This design was run with a modified .lib file in place of the original IHP SG13G2 PDK's. Gate delays, capacitances and power were changed (see the excerpt below), so these are not the results of the original IHP SG13G2. The PDK's .lef, .gds and wire RC files are unchanged.

==> src/rtl/conv_encoder_frm_pkg.sv <==
// conv_encoder_frm_pkg: shared state type, default K=3 generators and the parity helper (package conv_pkg)
package conv_pkg;
  typedef enum logic {DATA, TAIL} state_t;
  localparam int CONV_K_MAX = 9;
  localparam logic [2:0] CONV_G0_K3 = 3'b111;
  localparam logic [2:0] CONV_G1_K3 = 3'b101;
  function automatic logic conv_parity(input logic [CONV_K_MAX-1:0] window, input logic [CONV_K_MAX-1:0] poly);
    return ^(window & poly);
  endfunction
endpackage

==> src/rtl/conv_encoder_frm_if.sv <==
// conv_encoder_frm_if: input bit stream and coded symbol stream with valid/ready on both sides
interface conv_encoder_frm_if;
  logic in_bit;
  logic in_valid;
  logic in_ready;
  logic [1:0] conv_out;
  logic [1:0] out_mask;
  logic out_valid;
  logic out_ready;
  logic out_tail;
  logic out_last;
  modport slave (input in_bit, in_valid, out_ready, output in_ready, conv_out, out_mask, out_valid, out_tail, out_last);
  modport master (output in_bit, in_valid, out_ready, input in_ready, conv_out, out_mask, out_valid, out_tail, out_last);
endinterface

==> src/rtl/conv_encoder_frm_core.sv <==
// conv_core: window/parity unit plus the K-1 bit shift register, advanced when shift is high
module conv_core
  import conv_pkg::*;
#(
  parameter int K = 3,
  parameter logic [K-1:0] G0 = CONV_G0_K3,
  parameter logic [K-1:0] G1 = CONV_G1_K3
) (
  input  logic       clk,
  input  logic       reset,
  input  logic       shift,
  input  logic       din,
  output logic [1:0] sym
);
  logic [K-2:0] sr;
  logic [K-1:0] window;
  assign window = {din, sr};
  assign sym = {conv_parity(CONV_K_MAX'(window), CONV_K_MAX'(G0)), conv_parity(CONV_K_MAX'(window), CONV_K_MAX'(G1))};
  always_ff @(posedge clk or posedge reset)
    if (reset) sr <= '0;
    else if (shift) sr <= window[K-1:1];
endmodule

==> src/rtl/conv_encoder_frm.sv <==
// conv_encoder_frm: framed rate-1/2 convolutional encoder, K-1 zero tail per frame.
// Define CONV_PUNCT_EN for rate-2/3 puncturing of data symbols.
module conv_encoder_frm
  import conv_pkg::*;
#(
  parameter int K = 3,
  parameter logic [K-1:0] G0 = CONV_G0_K3,
  parameter logic [K-1:0] G1 = CONV_G1_K3,
  parameter int FRAME_LEN = 128
) (
  input logic clk,
  input logic reset,
  conv_encoder_frm_if.slave bus
);
  localparam int DW = $clog2(FRAME_LEN + 1);
  localparam int TW = $clog2(K);
  if (K < 2 || K > CONV_K_MAX || FRAME_LEN < 1) begin : g_bad_params
    $error("conv_encoder_frm: illegal K or FRAME_LEN");
  end
  state_t state;
  logic [DW-1:0] dcnt;
  logic [TW-1:0] tcnt;
  logic slot_free, take, gen, last_data, last_tail;
  logic [1:0] sym, data_out, data_mask;
  assign slot_free = !bus.out_valid || bus.out_ready;
  assign bus.in_ready = (state == DATA) && slot_free && !reset;
  assign take = bus.in_valid && bus.in_ready;
  assign gen = (state == TAIL) && slot_free;
  assign last_data = dcnt == DW'(FRAME_LEN - 1);
  assign last_tail = tcnt == TW'(K - 2);
  conv_core #(.K(K), .G0(G0), .G1(G1)) u_core (
    .clk(clk),
    .reset(reset),
    .shift(take || gen),
    .din((state == DATA) && bus.in_bit),
    .sym(sym)
  );
`ifdef CONV_PUNCT_EN
  // odd in-frame indices drop the G1 bit
  assign data_out = dcnt[0] ? {sym[1], 1'b0} : sym;
  assign data_mask = dcnt[0] ? 2'b10 : 2'b11;
`else
  assign data_out = sym;
  assign data_mask = 2'b11;
`endif
  always_ff @(posedge clk or posedge reset)
    if (reset) begin
      state <= DATA;
      dcnt <= '0;
      tcnt <= '0;
      bus.out_valid <= 1'b0;
      bus.conv_out <= 2'b00;
      bus.out_mask <= 2'b11;
      bus.out_tail <= 1'b0;
      bus.out_last <= 1'b0;
    end else begin
      if (slot_free) bus.out_valid <= take || gen;
      if (take) begin
        bus.conv_out <= data_out;
        bus.out_mask <= data_mask;
        bus.out_tail <= 1'b0;
        bus.out_last <= 1'b0;
        state <= last_data ? TAIL : DATA;
        dcnt <= last_data ? '0 : dcnt + 1'b1;
      end
      if (gen) begin
        bus.conv_out <= sym;
        bus.out_mask <= 2'b11;
        bus.out_tail <= 1'b1;
        bus.out_last <= last_tail;
        state <= last_tail ? DATA : TAIL;
        tcnt <= last_tail ? '0 : tcnt + 1'b1;
      end
    end
endmodule
==> src/flat_wrapper.sv <==
// flat-port wrapper written by rule: the top's interface ports become plain ports
module conv_encoder_frm_flat import conv_pkg::*;
#(
  parameter int K = 3,
  parameter logic [K-1:0] G0 = CONV_G0_K3,
  parameter logic [K-1:0] G1 = CONV_G1_K3,
  parameter int FRAME_LEN = 128
)
  (clk, reset, bus_in_bit, bus_in_valid, bus_out_ready, bus_in_ready, bus_conv_out, bus_out_mask, bus_out_valid, bus_out_tail, bus_out_last);
  conv_encoder_frm_if bus_i ();
  input logic clk;
  input logic reset;
  input wire logic [$bits(bus_i.in_bit)-1:0] bus_in_bit;
  input wire logic [$bits(bus_i.in_valid)-1:0] bus_in_valid;
  input wire logic [$bits(bus_i.out_ready)-1:0] bus_out_ready;
  output wire logic [$bits(bus_i.in_ready)-1:0] bus_in_ready;
  output wire logic [$bits(bus_i.conv_out)-1:0] bus_conv_out;
  output wire logic [$bits(bus_i.out_mask)-1:0] bus_out_mask;
  output wire logic [$bits(bus_i.out_valid)-1:0] bus_out_valid;
  output wire logic [$bits(bus_i.out_tail)-1:0] bus_out_tail;
  output wire logic [$bits(bus_i.out_last)-1:0] bus_out_last;
  assign bus_i.in_bit = bus_in_bit;
  assign bus_i.in_valid = bus_in_valid;
  assign bus_i.out_ready = bus_out_ready;
  assign bus_in_ready = bus_i.in_ready;
  assign bus_conv_out = bus_i.conv_out;
  assign bus_out_mask = bus_i.out_mask;
  assign bus_out_valid = bus_i.out_valid;
  assign bus_out_tail = bus_i.out_tail;
  assign bus_out_last = bus_i.out_last;
  conv_encoder_frm #(.K(K), .G0(G0), .G1(G1), .FRAME_LEN(FRAME_LEN)) u_core (.clk(clk), .reset(reset), .bus(bus_i));
endmodule
==> config.mk <==
export PLATFORM = ihp-sg13g2
export DESIGN_NAME = conv_encoder_frm_flat
export DESIGN_NICKNAME = d
export VERILOG_FILES = /design/src/rtl/conv_encoder_frm_pkg.sv /design/src/rtl/conv_encoder_frm_if.sv /design/src/rtl/conv_encoder_frm_core.sv /design/src/rtl/conv_encoder_frm.sv /design/src/flat_wrapper.sv
export SDC_FILE = /design/constraint.sdc
export NUM_CORES = 1
export LEC_CHECK = 0
export BUFFER_PORTS_ARGS = -buffer_cell sg13g2_buf_2
export CAP_MARGIN = 20
export CORE_AREA = 20 20 83 86
export CTS_BUF_LIST = sg13g2_buf_16
export DETAILED_ROUTE_END_ITERATION = 6
export DIE_AREA = 0 0 103 106
export GPL_TIMING_DRIVEN = 0
export LIB_FILES = /design/modified/sg13g2_stdcell_typ_1p20V_25C.lib
export SYNTH_ARGS = -nofsm -noshare
export SYNTH_HDL_FRONTEND = slang
export SYNTH_SLANG_ARGS = --single-unit
export TNS_END_PERCENT = 20
==> constraint.sdc <==
create_clock -name clk -period 3.8 [get_ports clk]
set_clock_uncertainty 0.15 [all_clocks]
set_input_delay 0.76 -clock clk [delete_from_list [all_inputs] [get_ports clk]]
set_output_delay 0.76 -clock clk [all_outputs]
set_load 0.01 [all_outputs]
==> ihp-sg13g2_excerpts/config.mk <==
# From ihp-sg13g2/config.mk (excerpt)
# A value set with ?= is a default, which the design's own settings replace.
export DONT_USE_CELLS += \
sg13g2_lgcp_1 \
sg13g2_sighold \
sg13g2_slgcp_1 \
sg13g2_dfrbp_2
export MIN_ROUTING_LAYER    ?= Metal2
export MAX_ROUTING_LAYER    ?= Metal5
==> ihp-sg13g2_excerpts/tech.lef <==
# From ihp-sg13g2/lef/sg13g2_tech.lef (excerpt)
LAYER Metal1
  TYPE ROUTING ;
  DIRECTION HORIZONTAL ;
  PITCH 0.42 ;
  WIDTH 0.16 ;
END Metal1
LAYER Metal2
  TYPE ROUTING ;
  DIRECTION VERTICAL ;
  PITCH 0.48 ;
  WIDTH 0.20 ;
END Metal2
LAYER Metal3
  TYPE ROUTING ;
  DIRECTION HORIZONTAL ;
  PITCH 0.42 ;
  WIDTH 0.20 ;
END Metal3
LAYER Metal4
  TYPE ROUTING ;
  DIRECTION VERTICAL ;
  PITCH 0.48 ;
  WIDTH 0.20 ;
END Metal4
LAYER Metal5
  TYPE ROUTING ;
  DIRECTION HORIZONTAL ;
  PITCH 0.42 ;
  WIDTH 0.20 ;
END Metal5
# From ihp-sg13g2/lef/sg13g2_stdcell.lef (excerpt)
SITE CoreSite
  CLASS CORE ;
  SIZE 0.48 BY 3.78 ;
END CoreSite
==> ihp-sg13g2_excerpts/setRC.tcl <==
# From ihp-sg13g2/setRC.tcl (excerpt)
# Resistance in kohm and capacitance in pF, per um of wire. Final timing uses extracted values instead.
set_layer_rc -layer Metal2 -resistance 2.53519E-03 -capacitance 1.69121E-04
set_layer_rc -layer Metal3 -resistance 1.54329E-03 -capacitance 1.82832E-04
set_layer_rc -layer Metal4 -resistance 6.31424E-04 -capacitance 1.66454E-04
set_layer_rc -layer Metal5 -resistance 6.84051E-04 -capacitance 8.57431E-05
set_wire_rc -signal -resistance 2.07259E-03 -capacitance 1.73072E-04
set_wire_rc -clock -resistance 2.48603E-03 -capacitance 1.44812E-04
==> ihp-sg13g2_excerpts/modified/cells.lib <==
/* Modified .lib (not the original IHP SG13G2 values) */
/* Excerpt of the modified library that the flow read. Cells: for some kinds of gate, the type with
   the most instances after synthesis of the first run. Some cells of the worst setup path after
   synthesis of the first run are included. Delay tables are given for some arcs of that path, cut
   to the rows and columns near its slews and loads. Where several tables fit an arc's edges, the
   slowest sets its delay; tables that set no delay on this path are left out. Further tables are
   examples, with their first few index points only. Everything else is left out. */
/* /design/modified/sg13g2_stdcell_typ_1p20V_25C.lib (modified) */
library (sg13g2_stdcell_typ_1p20V_25C) {
  delay_model : table_lookup;
  capacitive_load_unit (1,pf);
  leakage_power_unit : "1pW";
  time_unit : "1ns";
  voltage_unit : "1V";
  input_threshold_pct_fall : 50;
  input_threshold_pct_rise : 50;
  nom_voltage : 1.2;
  output_threshold_pct_fall : 50;
  output_threshold_pct_rise : 50;
  slew_lower_threshold_pct_fall : 20;
  slew_lower_threshold_pct_rise : 20;
  slew_upper_threshold_pct_fall : 80;
  slew_upper_threshold_pct_rise : 80;
  power_lut_template (POWER_7x7ds1) {
    variable_1 : input_transition_time;
    variable_2 : total_output_net_capacitance;
  }
  lu_table_template (TIMING_DELAY_7x7ds1) {
    variable_1 : input_net_transition;
    variable_2 : total_output_net_capacitance;
  }
  power_lut_template (passive_POWER_7x1ds1) {
    variable_1 : input_transition_time;
  }
  cell (sg13g2_a21oi_1) {
    area : 9.072;
    cell_leakage_power : 131.649;
    pin (Y) {
      direction : "output";
      function : "!((A1*A2)+B1)";
      timing () {
        related_pin : "A1";
        timing_sense : negative_unate;
        timing_type : combinational;
        cell_rise (TIMING_DELAY_7x7ds1) {
          index_1 ("0.0186, 0.0966, 0.174");
          index_2 ("0.001, 0.0234");
          values ( \
            "0.0713035, 0.271629", \
            "0.110425, 0.320966", \
            "0.13184, 0.362447" \
          );
        }
      }
    }
    pin (A1) {
      direction : "input";
      capacitance : 0.00370712;
    }
    pin (A2) {
      direction : "input";
      capacitance : 0.00375087;
    }
    pin (B1) {
      direction : "input";
      capacitance : 0.0035403;
    }
  }
  cell (sg13g2_and4_1) {
    area : 14.5152;
    cell_leakage_power : 180.772;
    pin (X) {
      direction : "output";
      function : "(A*B*C*D)";
      timing () {
        related_pin : "A";
        timing_sense : positive_unate;
        timing_type : combinational;
        cell_rise (TIMING_DELAY_7x7ds1) {
          index_1 ("0.0186, 0.0966, 0.174");
          index_2 ("0.001, 0.0234, 0.039");
          values ( \
            "0.168399, 0.291042, 0.358483", \
            "0.212913, 0.336571, 0.403892", \
            "0.249269, 0.374285, 0.442054" \
          );
        }
      }
    }
    pin (A) {
      direction : "input";
      capacitance : 0.00341247;
    }
    pin (B) {
      direction : "input";
      capacitance : 0.00359394;
    }
    pin (C) {
      direction : "input";
      capacitance : 0.00358731;
    }
    pin (D) {
      direction : "input";
      capacitance : 0.00359878;
    }
  }
  cell (sg13g2_buf_1) {
    area : 7.2576;
    cell_leakage_power : 121.349;
    pin (X) {
      direction : "output";
      function : "A";
      timing () {
        related_pin : "A";
        timing_sense : positive_unate;
        timing_type : combinational;
        cell_rise (TIMING_DELAY_7x7ds1) {
          index_1 ("0.0186, 0.0966");
          index_2 ("0.001, 0.0234");
          values ( \
            "0.057653, 0.133765", \
            "0.0962502, 0.173104" \
          );
        }
      }
    }
    pin (A) {
      direction : "input";
      capacitance : 0.00235393;
    }
  }
  cell (sg13g2_dfrbpq_1) {
    area : 48.9888;
    cell_leakage_power : 515.621;
    pin (Q) {
      direction : "output";
      function : "IQ";
      timing () {
        related_pin : "CLK";
        timing_sense : non_unate;
        timing_type : rising_edge;
        cell_rise (TIMING_DELAY_7x7ds1) {
          index_1 ("0.0186, 0.0966");
          index_2 ("0.001, 0.0234, 0.039");
          values ( \
            "0.268857, 0.381076, 0.45558", \
            "0.333479, 0.446687, 0.52139" \
          );
        }
      }
    }
    pin (CLK) {
      direction : "input";
      capacitance : 0.00357289;
      internal_power () {
        rise_power (passive_POWER_7x1ds1) {
          index_1 ("0.0186, 0.0966");
          values ( \
            "0.00618621, 0.00596988" \
          );
        }
      }
    }
    pin (D) {
      direction : "input";
      capacitance : 0.00183131;
    }
    pin (RESET_B) {
      direction : "input";
      capacitance : 0.00656179;
    }
    ff (IQ,IQN) {
      clear : "RESET_B'";
      clocked_on : "CLK";
      next_state : "D";
    }
  }
  cell (sg13g2_inv_1) {
    area : 5.4432;
    cell_leakage_power : 57.9629;
    pin (Y) {
      direction : "output";
      function : "!(A)";
      timing () {
        related_pin : "A";
        timing_sense : negative_unate;
        timing_type : combinational;
        cell_rise (TIMING_DELAY_7x7ds1) {
          index_1 ("0.0186, 0.0966, 0.174");
          index_2 ("0.001, 0.0234");
          values ( \
            "0.0302301, 0.124798", \
            "0.0585551, 0.187247", \
            "0.0727052, 0.236714" \
          );
        }
      }
    }
    pin (A) {
      direction : "input";
      capacitance : 0.0042725;
    }
  }
  cell (sg13g2_mux2_1) {
    area : 18.144;
    cell_leakage_power : 320.241;
    pin (X) {
      direction : "output";
      function : "(!S*A0)+(S*A1)";
      timing () {
        related_pin : "A0";
        timing_sense : positive_unate;
        timing_type : combinational;
        cell_rise (TIMING_DELAY_7x7ds1) {
          index_1 ("0.0186, 0.0966");
          index_2 ("0.001, 0.0234, 0.039");
          values ( \
            "0.107312, 0.203237, 0.263532", \
            "0.155551, 0.251927, 0.312353" \
          );
        }
      }
    }
    pin (A0) {
      direction : "input";
      capacitance : 0.00300299;
    }
    pin (A1) {
      direction : "input";
      capacitance : 0.00311538;
    }
    pin (S) {
      direction : "input";
      capacitance : 0.00545433;
    }
  }
  cell (sg13g2_nand2_1) {
    area : 7.2576;
    cell_leakage_power : 73.121;
    pin (Y) {
      direction : "output";
      function : "!(A*B)";
    }
    pin (A) {
      direction : "input";
      capacitance : 0.00383829;
    }
    pin (B) {
      direction : "input";
      capacitance : 0.0039609;
    }
  }
  cell (sg13g2_nand2b_2) {
    area : 14.5152;
    pin (Y) {
      direction : "output";
      function : "!(!A_N*B)";
      timing () {
        related_pin : "A_N";
        timing_sense : positive_unate;
        timing_type : combinational;
        cell_fall (TIMING_DELAY_7x7ds1) {
          index_1 ("0.0186, 0.0966, 0.174");
          index_2 ("0.001, 0.0468, 0.078");
          values ( \
            "0.0934771, 0.208939, 0.283021", \
            "0.13585, 0.25156, 0.325738", \
            "0.164878, 0.282013, 0.356218" \
          );
        }
      }
    }
    pin (A_N) {
      direction : "input";
      capacitance : 0.00292557;
    }
    pin (B) {
      direction : "input";
      capacitance : 0.00746883;
    }
  }
  cell (sg13g2_nand4_1) {
    area : 10.8864;
    pin (Y) {
      direction : "output";
      function : "!(A*B*C*D)";
      timing () {
        related_pin : "C";
        timing_sense : negative_unate;
        timing_type : combinational;
        cell_fall (TIMING_DELAY_7x7ds1) {
          index_1 ("0.3294, 0.6408, 1.263");
          index_2 ("0.001, 0.0234, 0.039");
          values ( \
            "0.165653, 0.39959, 0.541187", \
            "0.205177, 0.488189, 0.642257", \
            "0.256806, 0.626861, 0.809059" \
          );
        }
      }
    }
    pin (A) {
      direction : "input";
      capacitance : 0.00381847;
    }
    pin (B) {
      direction : "input";
      capacitance : 0.00400375;
    }
    pin (C) {
      direction : "input";
      capacitance : 0.00402866;
    }
    pin (D) {
      direction : "input";
      capacitance : 0.00398912;
    }
  }
  cell (sg13g2_nor2b_1) {
    area : 9.072;
    cell_leakage_power : 145.889;
    pin (Y) {
      direction : "output";
      function : "!(A+!B_N)";
    }
    pin (A) {
      direction : "input";
      capacitance : 0.00420981;
    }
    pin (B_N) {
      direction : "input";
      capacitance : 0.00326294;
    }
  }
  cell (sg13g2_nor4_2) {
    area : 21.7728;
    pin (Y) {
      direction : "output";
      function : "!(A+B+C+D)";
      timing () {
        related_pin : "C";
        timing_sense : negative_unate;
        timing_type : combinational;
        cell_rise (TIMING_DELAY_7x7ds1) {
          index_1 ("0.0186, 0.0966");
          index_2 ("0.001, 0.0468");
          values ( \
            "0.151873, 0.6084", \
            "0.191174, 0.651764" \
          );
        }
      }
    }
    pin (A) {
      direction : "input";
      capacitance : 0.00829279;
    }
    pin (B) {
      direction : "input";
      capacitance : 0.00823271;
    }
    pin (C) {
      direction : "input";
      capacitance : 0.00816777;
    }
    pin (D) {
      direction : "input";
      capacitance : 0.00796892;
    }
  }
  cell (sg13g2_o21ai_1) {
    area : 9.072;
    cell_leakage_power : 140.57;
    pin (Y) {
      direction : "output";
      function : "!((A1+A2)*B1)";
      timing () {
        related_pin : "A1";
        timing_sense : negative_unate;
        timing_type : combinational;
        cell_rise (TIMING_DELAY_7x7ds1) {
          index_1 ("0.0186, 0.0966, 0.174");
          index_2 ("0.001, 0.0234, 0.039");
          values ( \
            "0.070852, 0.237045, 0.350843", \
            "0.101069, 0.271394, 0.385492", \
            "0.120717, 0.300791, 0.415307" \
          );
        }
      }
      internal_power () {
        related_pin : "B1";
        rise_power (POWER_7x7ds1) {
          index_1 ("0.0186, 0.0966, 0.174");
          index_2 ("0.001, 0.0234, 0.039");
          values ( \
            "0.00169162, 0.0022046, 0.00219698", \
            "0.00153842, 0.00196884, 0.00200777", \
            "0.00168653, 0.00182435, 0.00196055" \
          );
        }
      }
    }
    pin (A1) {
      direction : "input";
      capacitance : 0.00458531;
    }
    pin (A2) {
      direction : "input";
      capacitance : 0.00454322;
    }
    pin (B1) {
      direction : "input";
      capacitance : 0.0043651;
    }
  }
  cell (sg13g2_or3_1) {
    area : 12.7008;
    cell_leakage_power : 113.388;
    pin (X) {
      direction : "output";
      function : "(A+B+C)";
      timing () {
        related_pin : "A";
        timing_sense : positive_unate;
        timing_type : combinational;
        cell_rise (TIMING_DELAY_7x7ds1) {
          index_1 ("0.0186, 0.0966, 0.174");
          index_2 ("0.001, 0.0234");
          values ( \
            "0.123303, 0.252496", \
            "0.201394, 0.331341", \
            "0.254486, 0.386519" \
          );
        }
      }
    }
    pin (A) {
      direction : "input";
      capacitance : 0.00282771;
    }
    pin (B) {
      direction : "input";
      capacitance : 0.00275512;
    }
    pin (C) {
      direction : "input";
      capacitance : 0.00261936;
    }
  }
  cell (sg13g2_tiehi) {
    area : 7.2576;
    cell_leakage_power : 59.2274;
    pin (L_HI) {
      direction : "output";
      function : "1";
    }
  }
  cell (sg13g2_xnor2_1) {
    area : 14.5152;
    cell_leakage_power : 204.505;
    pin (Y) {
      direction : "output";
      function : "!(A^B)";
      timing () {
        related_pin : "B";
        timing_sense : positive_unate;
        timing_type : combinational;
        when : "A";
        cell_fall (TIMING_DELAY_7x7ds1) {
          index_1 ("0.0966, 0.174, 0.3294");
          index_2 ("0.001, 0.0234");
          values ( \
            "0.164254, 0.312241", \
            "0.197102, 0.346917", \
            "0.244197, 0.398182" \
          );
        }
      }
      internal_power () {
        related_pin : "B";
        rise_power (POWER_7x7ds1) {
          index_1 ("0.0186, 0.0966");
          index_2 ("0.001, 0.0234");
          values ( \
            "0.00811375, 0.00808003", \
            "0.00776982, 0.00793062" \
          );
        }
      }
    }
    pin (A) {
      direction : "input";
      capacitance : 0.00798294;
    }
    pin (B) {
      direction : "input";
      capacitance : 0.0072254;
    }
  }
}
Results with the modified .lib:
# Cells and area after synthesis of the first run, for the excerpt's cell types
# synth_cells_by_type
lib_cell	n	area_um2
dfrbpq_1	18	881.8
o21ai_1	10	90.7
nand2_1	10	72.6
xnor2_1	7	101.6
inv_1	5	27.2
nor2b_1	2	18.1
buf_1	2	14.5
nor4_2	1	21.8
mux2_1	1	18.1
and4_1	1	14.5
nand2b_2	1	14.5
or3_1	1	12.7
nand4_1	1	10.9
a21oi_1	1	9.1
tiehi	1	7.3
types not in the excerpt (8)	12	132.5
all cells	74	1447.9

# Cell delays on the worst setup path before layout of the first run
# OpenSTA, ideal clock, no wires.
# synth_launch
path_type	input to register
input_arrival_ns	0.7600
# synth_path_arcs
lib_cell	arc	edges	in_slew_ns	fanout	output_load_pF	cell_delay_ns
nand2b_2	A_N -> Y	fall -> fall	0.0000	3	0.0160	0.1212
nor4_2	C -> Y	fall -> rise	0.0687	6	0.0274	0.4418
nand4_1	C -> Y	rise -> fall	0.4802	1	0.0072	0.2561
xnor2_1	B -> Y	fall -> fall	0.1780	1	0.0018	0.2040
# synth_capture
arrival_time_ns	1.7830
required_time_ns	3.4197
setup_slack_ns	1.6366

Results with the modified .lib:
==> impl_metrics.tcl, run 1 <==
set metrics [dict create \
    rows 16 \
    status "finished, final reports clean" \
    ys_warn_count 1 \
    critPathLaunch "reset" \
    hold_path.class "register to register" \
    cp_slowest_cell "nor3_1" \
    powerDensity_nw_per_um2 291 \
    ys_types 23 \
    routed_wl_mm 2.26 \
    final_antenna_net_count 0 \
    antenna_found_initial 0 \
    period_share_pct 60.7 \
    slew_violations 0 \
    clkTransAtPathRegs_ps 20 \
    fin_area_um2 1800 \
    dp_hpwl_mm 1.67 \
    end_kind "register" \
    cp-start-kind "primary input" \
    tns_ps 0 \
    vias 572 \
    viasPerCell 6.09 \
    endpoint "u_core.dcnt[1]$_DFFE_PP0P_" \
    synth-seq-area-share_pct 60.9 \
    drive_gt1_share_pct 20.2 \
    final_cell_mix "18 x dfrbpq_1, 11 x buf_2, 10 x nand2_1, 10 x o21ai_1" \
    rrSetupSlack_ps 1740 \
    clock_sinks 18 \
    vdd_drop_max_mv 0.949 \
    port_buffers 10 \
    synth.avg_cell_area_um2 19.6 \
    postLayoutCoreUtil_pct 47.6 \
    drt-initial-drc-count 31 \
    drc 0 \
    cts_buffers 5 \
    cts_root_buf "buf_16" \
    dieArea_um2 10900 \
    worst_pin_slew_ps 676 \
    netlist_area_um2 1450 \
    r2r_cells 4 \
    drv_fanout 0 \
    fin_nets 99 \
    dpl_cell_area_um2 1560 \
    place.gp.congestion 0.485 \
    min_period_ps 2310 \
    grt_usage_pct 3.41 \
    core-area_um2 3770 \
    max_freq_mhz 434 \
    critPathMaxStageDelay_ps 570 \
    p_leak_uw 0.138 \
    path_cells "buf_2 -> nand2b_2 -> nor3_1 -> nand2_1 -> xnor2_1" \
    rsz0062_at_grt "no" \
    cts_resized 0 \
    io-pin-count 13 \
    htreeDepth 2 \
    r2r-end "u_core.dcnt[1]$_DFFE_PP0P_" \
    cts_hold_buf 0 \
    grt_pass1_vias 612 \
    grt_max_degree 9 \
    syn_to_final_growth_pct 24.2 \
    synthCells 74 \
    initial_core_util_pct 38.4 \
    critPathMaxFanout 5 \
    avgRoutedWirePerCell_um 24.0 \
    diodes 0 \
    final_common_cell "dfrbpq_1" \
    cts_setup_buffers 0 \
    grt_first_pass_wirelength_mm 3.80 \
    dr.pass1.iters 4 \
    slew-limit-headroom_pct 73.0 \
    ys_ff_latch 18 \
    clock_latency_ps 160 \
    cap_violations 0 \
    tritoncts "built" \
    cts.path.max_buffers 2 \
    timing.rr.start "u_core.bus.out_valid$_DFFE_PP0P_" \
    required_ps 3530 \
    finalSetupViolCount 0 \
    n_tap_cell 0 \
    die_x_um 103 \
    finalPower_uw 524 \
    grt_overflow 0 \
    critPathKind "primary input to register" \
    finalHoldViolCount 0 \
    die_h_um 106 \
    cp.arrival_ps 2040 \
]
where the power goes:
| group | switching (µW) | internal, µW | total (µW) |
|---|---|---|---|
| clock network | 69.9 | 198 | 268 |
| logic | 31.9 | 26.1 | 58.0 |
| registers | 24.2 | 173 | 198 |
| total | 126 | 398 | 524 |
how the worst min path moves through the flow:
| stage | start | end | cells past startpoint |
|---|---|---|---|
| 2_1_floorplan | u_core.tcnt[1]$_DFFE_PP0P_ | u_core.tcnt[1]$_DFFE_PP0P_ | 2 |
| 3_3_place_gp | u_core.tcnt[1]$_DFFE_PP0P_ | u_core.tcnt[1]$_DFFE_PP0P_ | 2 |
| 3_5_place_dp | u_core.tcnt[1]$_DFFE_PP0P_ | u_core.tcnt[1]$_DFFE_PP0P_ | 2 |
| 4_1_cts | u_core.tcnt[1]$_DFFE_PP0P_ | u_core.tcnt[1]$_DFFE_PP0P_ | 2 |
| 5_1_grt | u_core.dcnt[7]$_DFFE_PP0P_ | u_core.dcnt[7]$_DFFE_PP0P_ | 2 |
| 6_report | u_core.bus.conv_out[0]$_DFFE_PP0P_ | u_core.bus.conv_out[0]$_DFFE_PP0P_ | 2 |
cells by family after synthesis:
kind of cell    Yosys count  synth area share [%]
simple gates             25                  16.9
other cells               1                 0.501
mux                       1                  1.25
buf+inv                   8                  3.51
compound gates           11                  6.89
flops                    18                  60.9
xor+xnor                 10                  10.0
state kept, by name, indices dropped and copies added, names as in the netlist:
register              flops
u_core.bus.conv_out       2
u_core.bus.out_tail       1
u_core.state              1
u_core.dcnt               8
u_core.bus.out_valid      1
u_core.tcnt               2
u_core.bus.out_last       1
u_core.u_core.sr          2
routing by layer:
| metal | part of all wire, % | up-vias | track usage (%) | wire (µm) |
|---|---|---|---|---|
| Metal4 | 4.3 | 0 | 0 | 97 |
| Metal2 | 45 | 265 | 8.41 | 1020 |
| Metal3 | 50 | 14 | 5.63 | 1140 |
| Metal1 | - | 293 | - | - |
| Metal5 | 0 | - | 0 | 0 |
cell usage after synthesis:
master,n,area share [%]
a21oi_1,1,0.63
and2_1,1,0.63
tiehi,1,0.50
nor2b_1,2,1.3
buf_2,1,0.63
nor2b_2,1,0.88
buf_1,2,1.0
inv_1,5,1.9
or3_1,1,0.88
dfrbpq_1,18,61
nand4_1,1,0.75
mux2_1,1,1.3
nor4_2,1,1.5
nand2b_2,1,1.0
nor3_1,2,1.3
o21ai_1,10,6.3
xor2_1,3,3.0
xnor2_1,7,7.0
nand2_1,10,5.0
nand2b_1,2,1.3
nand3_1,1,0.63
and4_1,1,1.0
nand3b_1,1,0.88
cell type report:
cell class / count / area, µm²
Buffer: 3 / 23.6
Clock buffer: 5 / 227
Clock inverter: 2 / 10.9
Fill cell: 222 / 1980
Inverter: 5 / 27.2
Multi-Input combinational cell: 47 / 508
Sequential cell: 18 / 882
Tie cell: 2 / 14.5
Timing Repair Buffer: 12 / 105
worst max-delay path, delay by kind of cell:
family,cells,cell delay (ps)
simple gates,3,960
buf+inv,1,90
xor+xnor,1,210
through the flow:
stage          instances  worst slack, ps  hold slack (ps)
2_1_floorplan         75             1640              290
6_report              94             1490              321
4_1_cts               94             1500              323
3_5_place_dp          87             1370              310
3_3_place_gp          85             1400              303
5_1_grt               94             1340              351
Note: power is estimated with default switching activity, not from simulation.
==> inputs of run 2 (changes only) <==
clock period = 1.9 ns   (was 3.8 ns; I/O delays follow)
Results with the modified .lib:
==> run 2 against run 1 <==
Effect of this change: non-clock buffer count is 3 higher; via count grew 1.6%; utilization grew 0.91 points; critical path depth down 1; final cell count up 3.2%; die area stayed put; combinational power is 110% higher; clock-buffer cell count is the same; setup slack worse by 1400 ps; global-route usage hardly changed; hold slack about the same; critical path type is now register to register; largest power group unchanged.
==> impl_metrics.tcl, run 2 (synthesis results as in run 1) <==
set metrics [dict create \
    cp-start-kind "register" \
    timing.rr.start "u_core.bus.out_valid$_DFFE_PP0P_" \
    setup_ws_ps 122 \
    powerDensity_nw_per_um2 575 \
    finalPower_uw 1050 \
    slew_violations 0 \
    cp_slowest_cell "nor3_2" \
    cp.arrival_ps 1540 \
    fin_nets 102 \
    die_h_um 106 \
    seq_area_um2 882 \
    port_buffers 10 \
    switching_power_uw 255 \
    n_tap_cell 0 \
    wl_metal3_mm 1.15 \
    vias 581 \
    rsz0062_at_grt "no" \
    p_clk_share_pct 51.0 \
    period_share_pct 93.6 \
    rows 16 \
    drive_gt1_share_pct 22.7 \
    place_ws_ps -153 \
    place.gp.congestion 0.485 \
    worst_pin_slew_ps 448 \
    dieArea_um2 10900 \
    path_cells "nor2b_2 -> nor3_2 -> nand2_1 -> xnor2_1" \
    diodes 0 \
    tritoncts "built" \
    antenna_found_initial 0 \
    slew-limit-headroom_pct 82.1 \
    wl_metal4_um 25 \
    p_int_uw 799 \
    combPwrFrac_pct 11.5 \
    grt_pass1_vias 619 \
    p_leak_uw 0.136 \
    viasPerCell 5.99 \
    core-area_um2 3770 \
    fill_cells 222 \
    fin_area_um2 1830 \
    finalSetupViolCount 0 \
    r2r_cells 4 \
    max_freq_mhz 562 \
    routed_wl_mm 2.30 \
    syn_to_final_growth_pct 26.6 \
    vdd_drop_max_mv 1.89 \
    clkTransAtPathRegs_ps 20 \
    grt_max_degree 9 \
    end_kind "register" \
    drt-initial-drc-count 40 \
    cts_root_buf "buf_16" \
    seqPwrFrac_pct 37.5 \
    final_common_cell "dfrbpq_1" \
    worstPathBufferInverterCount 0 \
    largest_reg_flops 8 \
    min_period_ps 1780 \
    status "finished, final reports clean" \
    critPathMaxStageDelay_ps 390 \
    hold_path.class "register to register" \
    clock_sinks 18 \
    dr.pass1.iters 4 \
    finalHoldViolCount 0 \
    clock_latency_ps 160 \
    cpLargestDelayFamily "simple AND/OR/NAND/NOR gates" \
    critPathKind "register to register" \
    path_depth 4 \
    sw_frac_of_total_pct 24.2 \
    cts.path.max_buffers 2 \
    critPathMaxFanout 5 \
    r2r-end "u_core.dcnt[1]$_DFFE_PP0P_" \
    die_x_um 103 \
    htreeDepth 2 \
    grt_overflow 0 \
    metal2Wirelength_mm 1.13 \
    final_cell_mix "18 x dfrbpq_1, 12 x buf_2, 10 x nand2_1, 10 x o21ai_1" \
    drc 0 \
    grt_first_pass_wirelength_mm 3.85 \
    initial_core_util_pct 38.4 \
    multi_input_area_um2 519 \
    drv_fanout 0 \
    top_register "u_core.dcnt" \
    grt_usage_pct 3.44 \
    io-pin-count 13 \
    required_ps 1660 \
    dp_hpwl_mm 1.67 \
    rrSetupSlack_ps 120 \
    cap_violations 0 \
    post-place-cells 87 \
    avgRoutedWirePerCell_um 23.8 \
    critPathLaunch "u_core.bus.out_valid$_DFFE_PP0P_" \
    endpoint "u_core.dcnt[1]$_DFFE_PP0P_" \
    final_antenna_net_count 0 \
    cts_buffers 5 \
    layoutNonFillerInstCount 97 \
    dpl_cell_area_um2 1560 \
]
[run 2: final cells by class]
cell class / instances / share of cell area [%]
Timing Repair Buffer: 15 / 7.03
Tie cell: 2 / 0.792
Sequential cell: 18 / 48.1
Clock inverter: 2 / 0.594
Multi-Input combinational cell: 47 / 28.3
Clock buffer: 5 / 12.4
Buffer: 3 / 1.29
Inverter: 5 / 1.49
[run 2: power groups by stage]
stage                     Sequential [µW]  Clock, µW  Combinational, µW
final                                 396        537                121
after global routing                  403        557                136
after CTS                             396        544                117
after detailed placement              400          0                113
after global placement                394          0                109
after floorplan                       391          0               78.0
[run 2: worst min-delay path, cell delays in order, from the launching register on]
cell	delay, ps
dfrbpq_1	300
nand2_1	50
o21ai_1	50
[run 2: timing repair]
action | CTS | global route
endpoints found under the setup margin | 7 | 7
setup buffers | 0 | 3
gates resized for setup | 1 | 1
hold endpoints to repair | 0 | 0
hold buffers | 0 | 0
pin swaps | 2 | 2
cloned | 0 | 0
[run 2: stage by stage]
step / hold slack (ps) / TNS (ps) / util [%]
after floorplan: 290 / 0 / -
after global placement: 303 / -368 / 41.0
after detailed placement: 310 / -535 / 41.3
after CTS: 323 / -259 / 47.8
after global routing: 351 / 0 / 48.6
final: 320 / 0 / 48.6
[run 2: metal layers]
layer	global-route usage, %	share of wire (%)	vias up
Metal2	8.41	49	275
Metal4	0	1.1	0
Metal1	-	-	298
Metal5	0	0	-
Metal3	5.73	50	8
[run 2: how the worst min path moves through the flow]
stage | depth (start not counted) | slack (ps) | end | startpoint
2_1_floorplan | 2 | 290 | u_core.tcnt[1]$_DFFE_PP0P_ | u_core.tcnt[1]$_DFFE_PP0P_
3_3_place_gp | 2 | 300 | u_core.tcnt[1]$_DFFE_PP0P_ | u_core.tcnt[1]$_DFFE_PP0P_
3_5_place_dp | 2 | 310 | u_core.tcnt[1]$_DFFE_PP0P_ | u_core.tcnt[1]$_DFFE_PP0P_
4_1_cts | 2 | 320 | u_core.tcnt[1]$_DFFE_PP0P_ | u_core.tcnt[1]$_DFFE_PP0P_
5_1_grt | 2 | 350 | u_core.dcnt[7]$_DFFE_PP0P_ | u_core.dcnt[7]$_DFFE_PP0P_
6_report | 2 | 320 | u_core.bus.conv_out[0]$_DFFE_PP0P_ | u_core.bus.conv_out[0]$_DFFE_PP0P_
==> inputs of run 3 (changes only) <==
SYNTH_HIERARCHICAL = 1   (was unset)
Results with the modified .lib:
==> run 3 against run 2 <==
Effect of this change: utilization is 0.34 points higher; global-route usage is 0.25 points lower; critical path depth stayed put; clock power hardly changed; synthesized area is 0.25% higher; fmax is 0.54% lower; flip-flop and latch count stayed put; clock-buffer cell count stayed put; critical endpoint is now u_core/tcnt[0]$_DFFE_PP0P_; largest cell class unchanged; largest power group unchanged.
==> impl_metrics.tcl, run 3 <==
set metrics [dict create \
    status "finished, final reports clean" \
    grt_usage_pct 3.19 \
    clock_sinks 18 \
    place.gp.congestion 0.500 \
    synthTopCellsByCount "18 x dfrbpq_1, 9 x inv_1, 5 x nand2_1, 5 x xnor2_1, 5 x xor2_1" \
    fin_nets 102 \
    cp_slowest_cell "nor2_1" \
    grt_pass1_vias 605 \
    seq_area_um2 884 \
    n_tap_cell 0 \
    critPathKind "register to register" \
    period_share_pct 94.1 \
    port_buffers 10 \
    cp.arrival_ps 1540 \
    end_kind "register" \
    post-place-cells 87 \
    grt_overflow 0 \
    dieArea_um2 10900 \
    powerDensity_nw_per_um2 700 \
    metal2Wirelength_mm 1.11 \
    finalSetupViolCount 0 \
    cap_violations 0 \
    initial_core_util_pct 38.5 \
    required_ps 1650 \
    synthFlopType "dfrbpq_1" \
    critPathMaxFanout 7 \
    htreeDepth 2 \
    layoutNonFillerInstCount 97 \
    sw_frac_of_total_pct 27.3 \
    path_cells "buf_1 -> inv_1 -> nor2_1 -> xor2_1" \
    p_int_uw 939 \
    synthCells 73 \
    vias 535 \
    cts_buffers 5 \
    final_cell_mix "17 x dfrbpq_1, 11 x inv_1, 11 x buf_2" \
    rows 16 \
    multi_input_area_um2 495 \
    dr.pass1.iters 2 \
    drt-initial-drc-count 16 \
    timing.rr.start "u_core/state$_DFFE_PP0P_" \
    core-area_um2 3770 \
    cts_hold_buf 0 \
    syn_to_final_growth_pct 27.1 \
    routed_wl_mm 2.10 \
    critPathLaunch "u_core/state$_DFFE_PP0P_" \
    die_h_um 106 \
    final_common_cell "dfrbpq_1" \
    grt_first_pass_wirelength_mm 3.55 \
    slew-limit-headroom_pct 81.6 \
    dp_hpwl_mm 1.60 \
    antenna_found_initial 0 \
    rrSetupSlack_ps 110 \
    clkTransAtPathRegs_ps 20 \
    critPathMaxStageDelay_ps 400 \
    combPwrFrac_pct 22.4 \
    vdd_drop_max_mv 2.16 \
    grt_max_degree 9 \
    synth-seq-area-share_pct 60.8 \
    top_register "u_core/dcnt" \
    yosysTopAreaCellShare_pct 60.8 \
    avgRoutedWirePerCell_um 21.7 \
    cts_root_buf "buf_16" \
    drc 0 \
    cts.path.max_buffers 2 \
    min_period_ps 1790 \
    wl_metal4_um 3 \
    netlist_area_um2 1450 \
    ys_types 23 \
    seqPwrFrac_pct 36.0 \
    max_freq_mhz 559 \
    cp-start-kind "register" \
    drive_gt1_share_pct 22.7 \
    ys_ff_latch 18 \
    fill_cells 205 \
    p_clk_share_pct 41.6 \
    synth_top_area_cell "dfrbpq_1" \
    slew_violations 0 \
    wl_metal3_um 990 \
    ys_top_cells_by_area "dfrbpq_1 61%, xnor2_1 5.0%, xor2_1 5.0%, mux2_1 3.8%, inv_1 3.4%" \
    tritoncts "built" \
    synth.avg_cell_area_um2 19.9 \
    switching_power_uw 353 \
    io-pin-count 13 \
    p_leak_uw 0.139 \
    r2r-end "u_core/tcnt[0]$_DFFE_PP0P_" \
    endpoint "u_core/tcnt[0]$_DFFE_PP0P_" \
    finalHoldViolCount 0 \
    diodes 0 \
    setup_ws_ps 112 \
    die_x_um 103 \
    worst_pin_slew_ps 461 \
    viasPerCell 5.52 \
    place_ws_ps -168 \
    tns_ps 0 \
    final_antenna_net_count 0 \
    rsz0062_at_grt "yes" \
    largest_reg_flops 8 \
    r2r_cells 4 \
    hold_slack_ps 342 \
    ys_warn_count 5 \
    hold_path.class "register to register" \
    clock_latency_ps 160 \
    drv_fanout 0 \
    yosysMostFrequentCell "dfrbpq_1" \
]
-- run 3: changes by cell type after synthesis, moves of 2 or more --
cell,before,now
a22oi_1,0,2
inv_1,5,9
mux2_1,1,3
nand2_1,10,5
nor2_1,0,2
nor3_1,2,4
o21ai_1,10,1
xnor2_1,7,5
xor2_1,3,5
-- run 3: layout make-up --
| class | count | area share (%) |
|---|---|---|
| Clock inverter | 2 | 0.590 |
| Timing Repair Buffer | 16 | 7.77 |
| Buffer | 3 | 1.18 |
| Inverter | 9 | 2.65 |
| Sequential cell | 18 | 47.9 |
| Tie cell | 2 | 0.787 |
| Multi-Input combinational cell | 42 | 26.8 |
| Clock buffer | 5 | 12.3 |
-- run 3: metal layers --
metal   GRT usage [%]  part of all wire (%)
Metal5              0                     0
Metal4              0                  0.14
Metal3           5.00                    47
Metal2           8.23                    53
-- run 3: repair_timing --
action	in CTS	in global routing
cloned	0	0
setup buffers	1	2
endpoints found under the setup margin	2	10
resized for setup	0	5
pin swaps	1	4
-- run 3: power by group through the flow --
| stage | Clock, µW | Sequential (µW) | Combinational [µW] |
|---|---|---|---|
| after floorplan | 0 | 466 | 194 |
| after global placement | 0 | 465 | 273 |
| after detailed placement | 0 | 470 | 282 |
| after CTS | 542 | 467 | 286 |
| after global routing | 563 | 480 | 317 |
| final | 537 | 466 | 289 |
-- run 3: kinds of logic after synthesis --
| kind of cell | after synthesis | share of synthesized area, % |
|---|---|---|
| AO/OA/AOI/OAI | 6 | 4.25 |
| XOR/XNOR | 10 | 10.0 |
| buffers and inverters | 12 | 4.88 |
| flip-flops | 18 | 60.8 |
| multiplexers | 4 | 5.13 |
| other | 1 | 0.500 |
| AND/OR/NAND/NOR | 22 | 14.5 |
-- run 3: worst max-delay path: cells and delay by family, from the launching register on --
family,cells,cell delay [ps]
buf+inv,2,400
simple gates,1,400
xor+xnor,1,290
flops,1,280
-- run 3: worst min path at each step --
stage / startpoint / cells after the start / endpoint / slack, ps
floorplan: u_core/tcnt[1]$_DFFE_PP0P_ / 2 / u_core/tcnt[1]$_DFFE_PP0P_ / 310
global placement: u_core/tcnt[1]$_DFFE_PP0P_ / 2 / u_core/tcnt[1]$_DFFE_PP0P_ / 330
detailed placement: u_core/tcnt[1]$_DFFE_PP0P_ / 2 / u_core/tcnt[1]$_DFFE_PP0P_ / 330
CTS: u_core/tcnt[1]$_DFFE_PP0P_ / 2 / u_core/tcnt[1]$_DFFE_PP0P_ / 350
global route: u_core/tcnt[1]$_DFFE_PP0P_ / 2 / u_core/tcnt[1]$_DFFE_PP0P_ / 380
finish: u_core/tcnt[1]$_DFFE_PP0P_ / 2 / u_core/tcnt[1]$_DFFE_PP0P_ / 340
-- run 3: through the flow --
step / total power [µW] / instance area [µm²] / util, %
6_report: 1290 / 1850 / 48.9
4_1_cts: 1300 / 1820 / 48.1
5_1_grt: 1360 / 1850 / 48.9
2_1_floorplan: 660 / 1460 / -
3_3_place_gp: 738 / 1550 / 41.1
3_5_place_dp: 753 / 1570 / 41.6
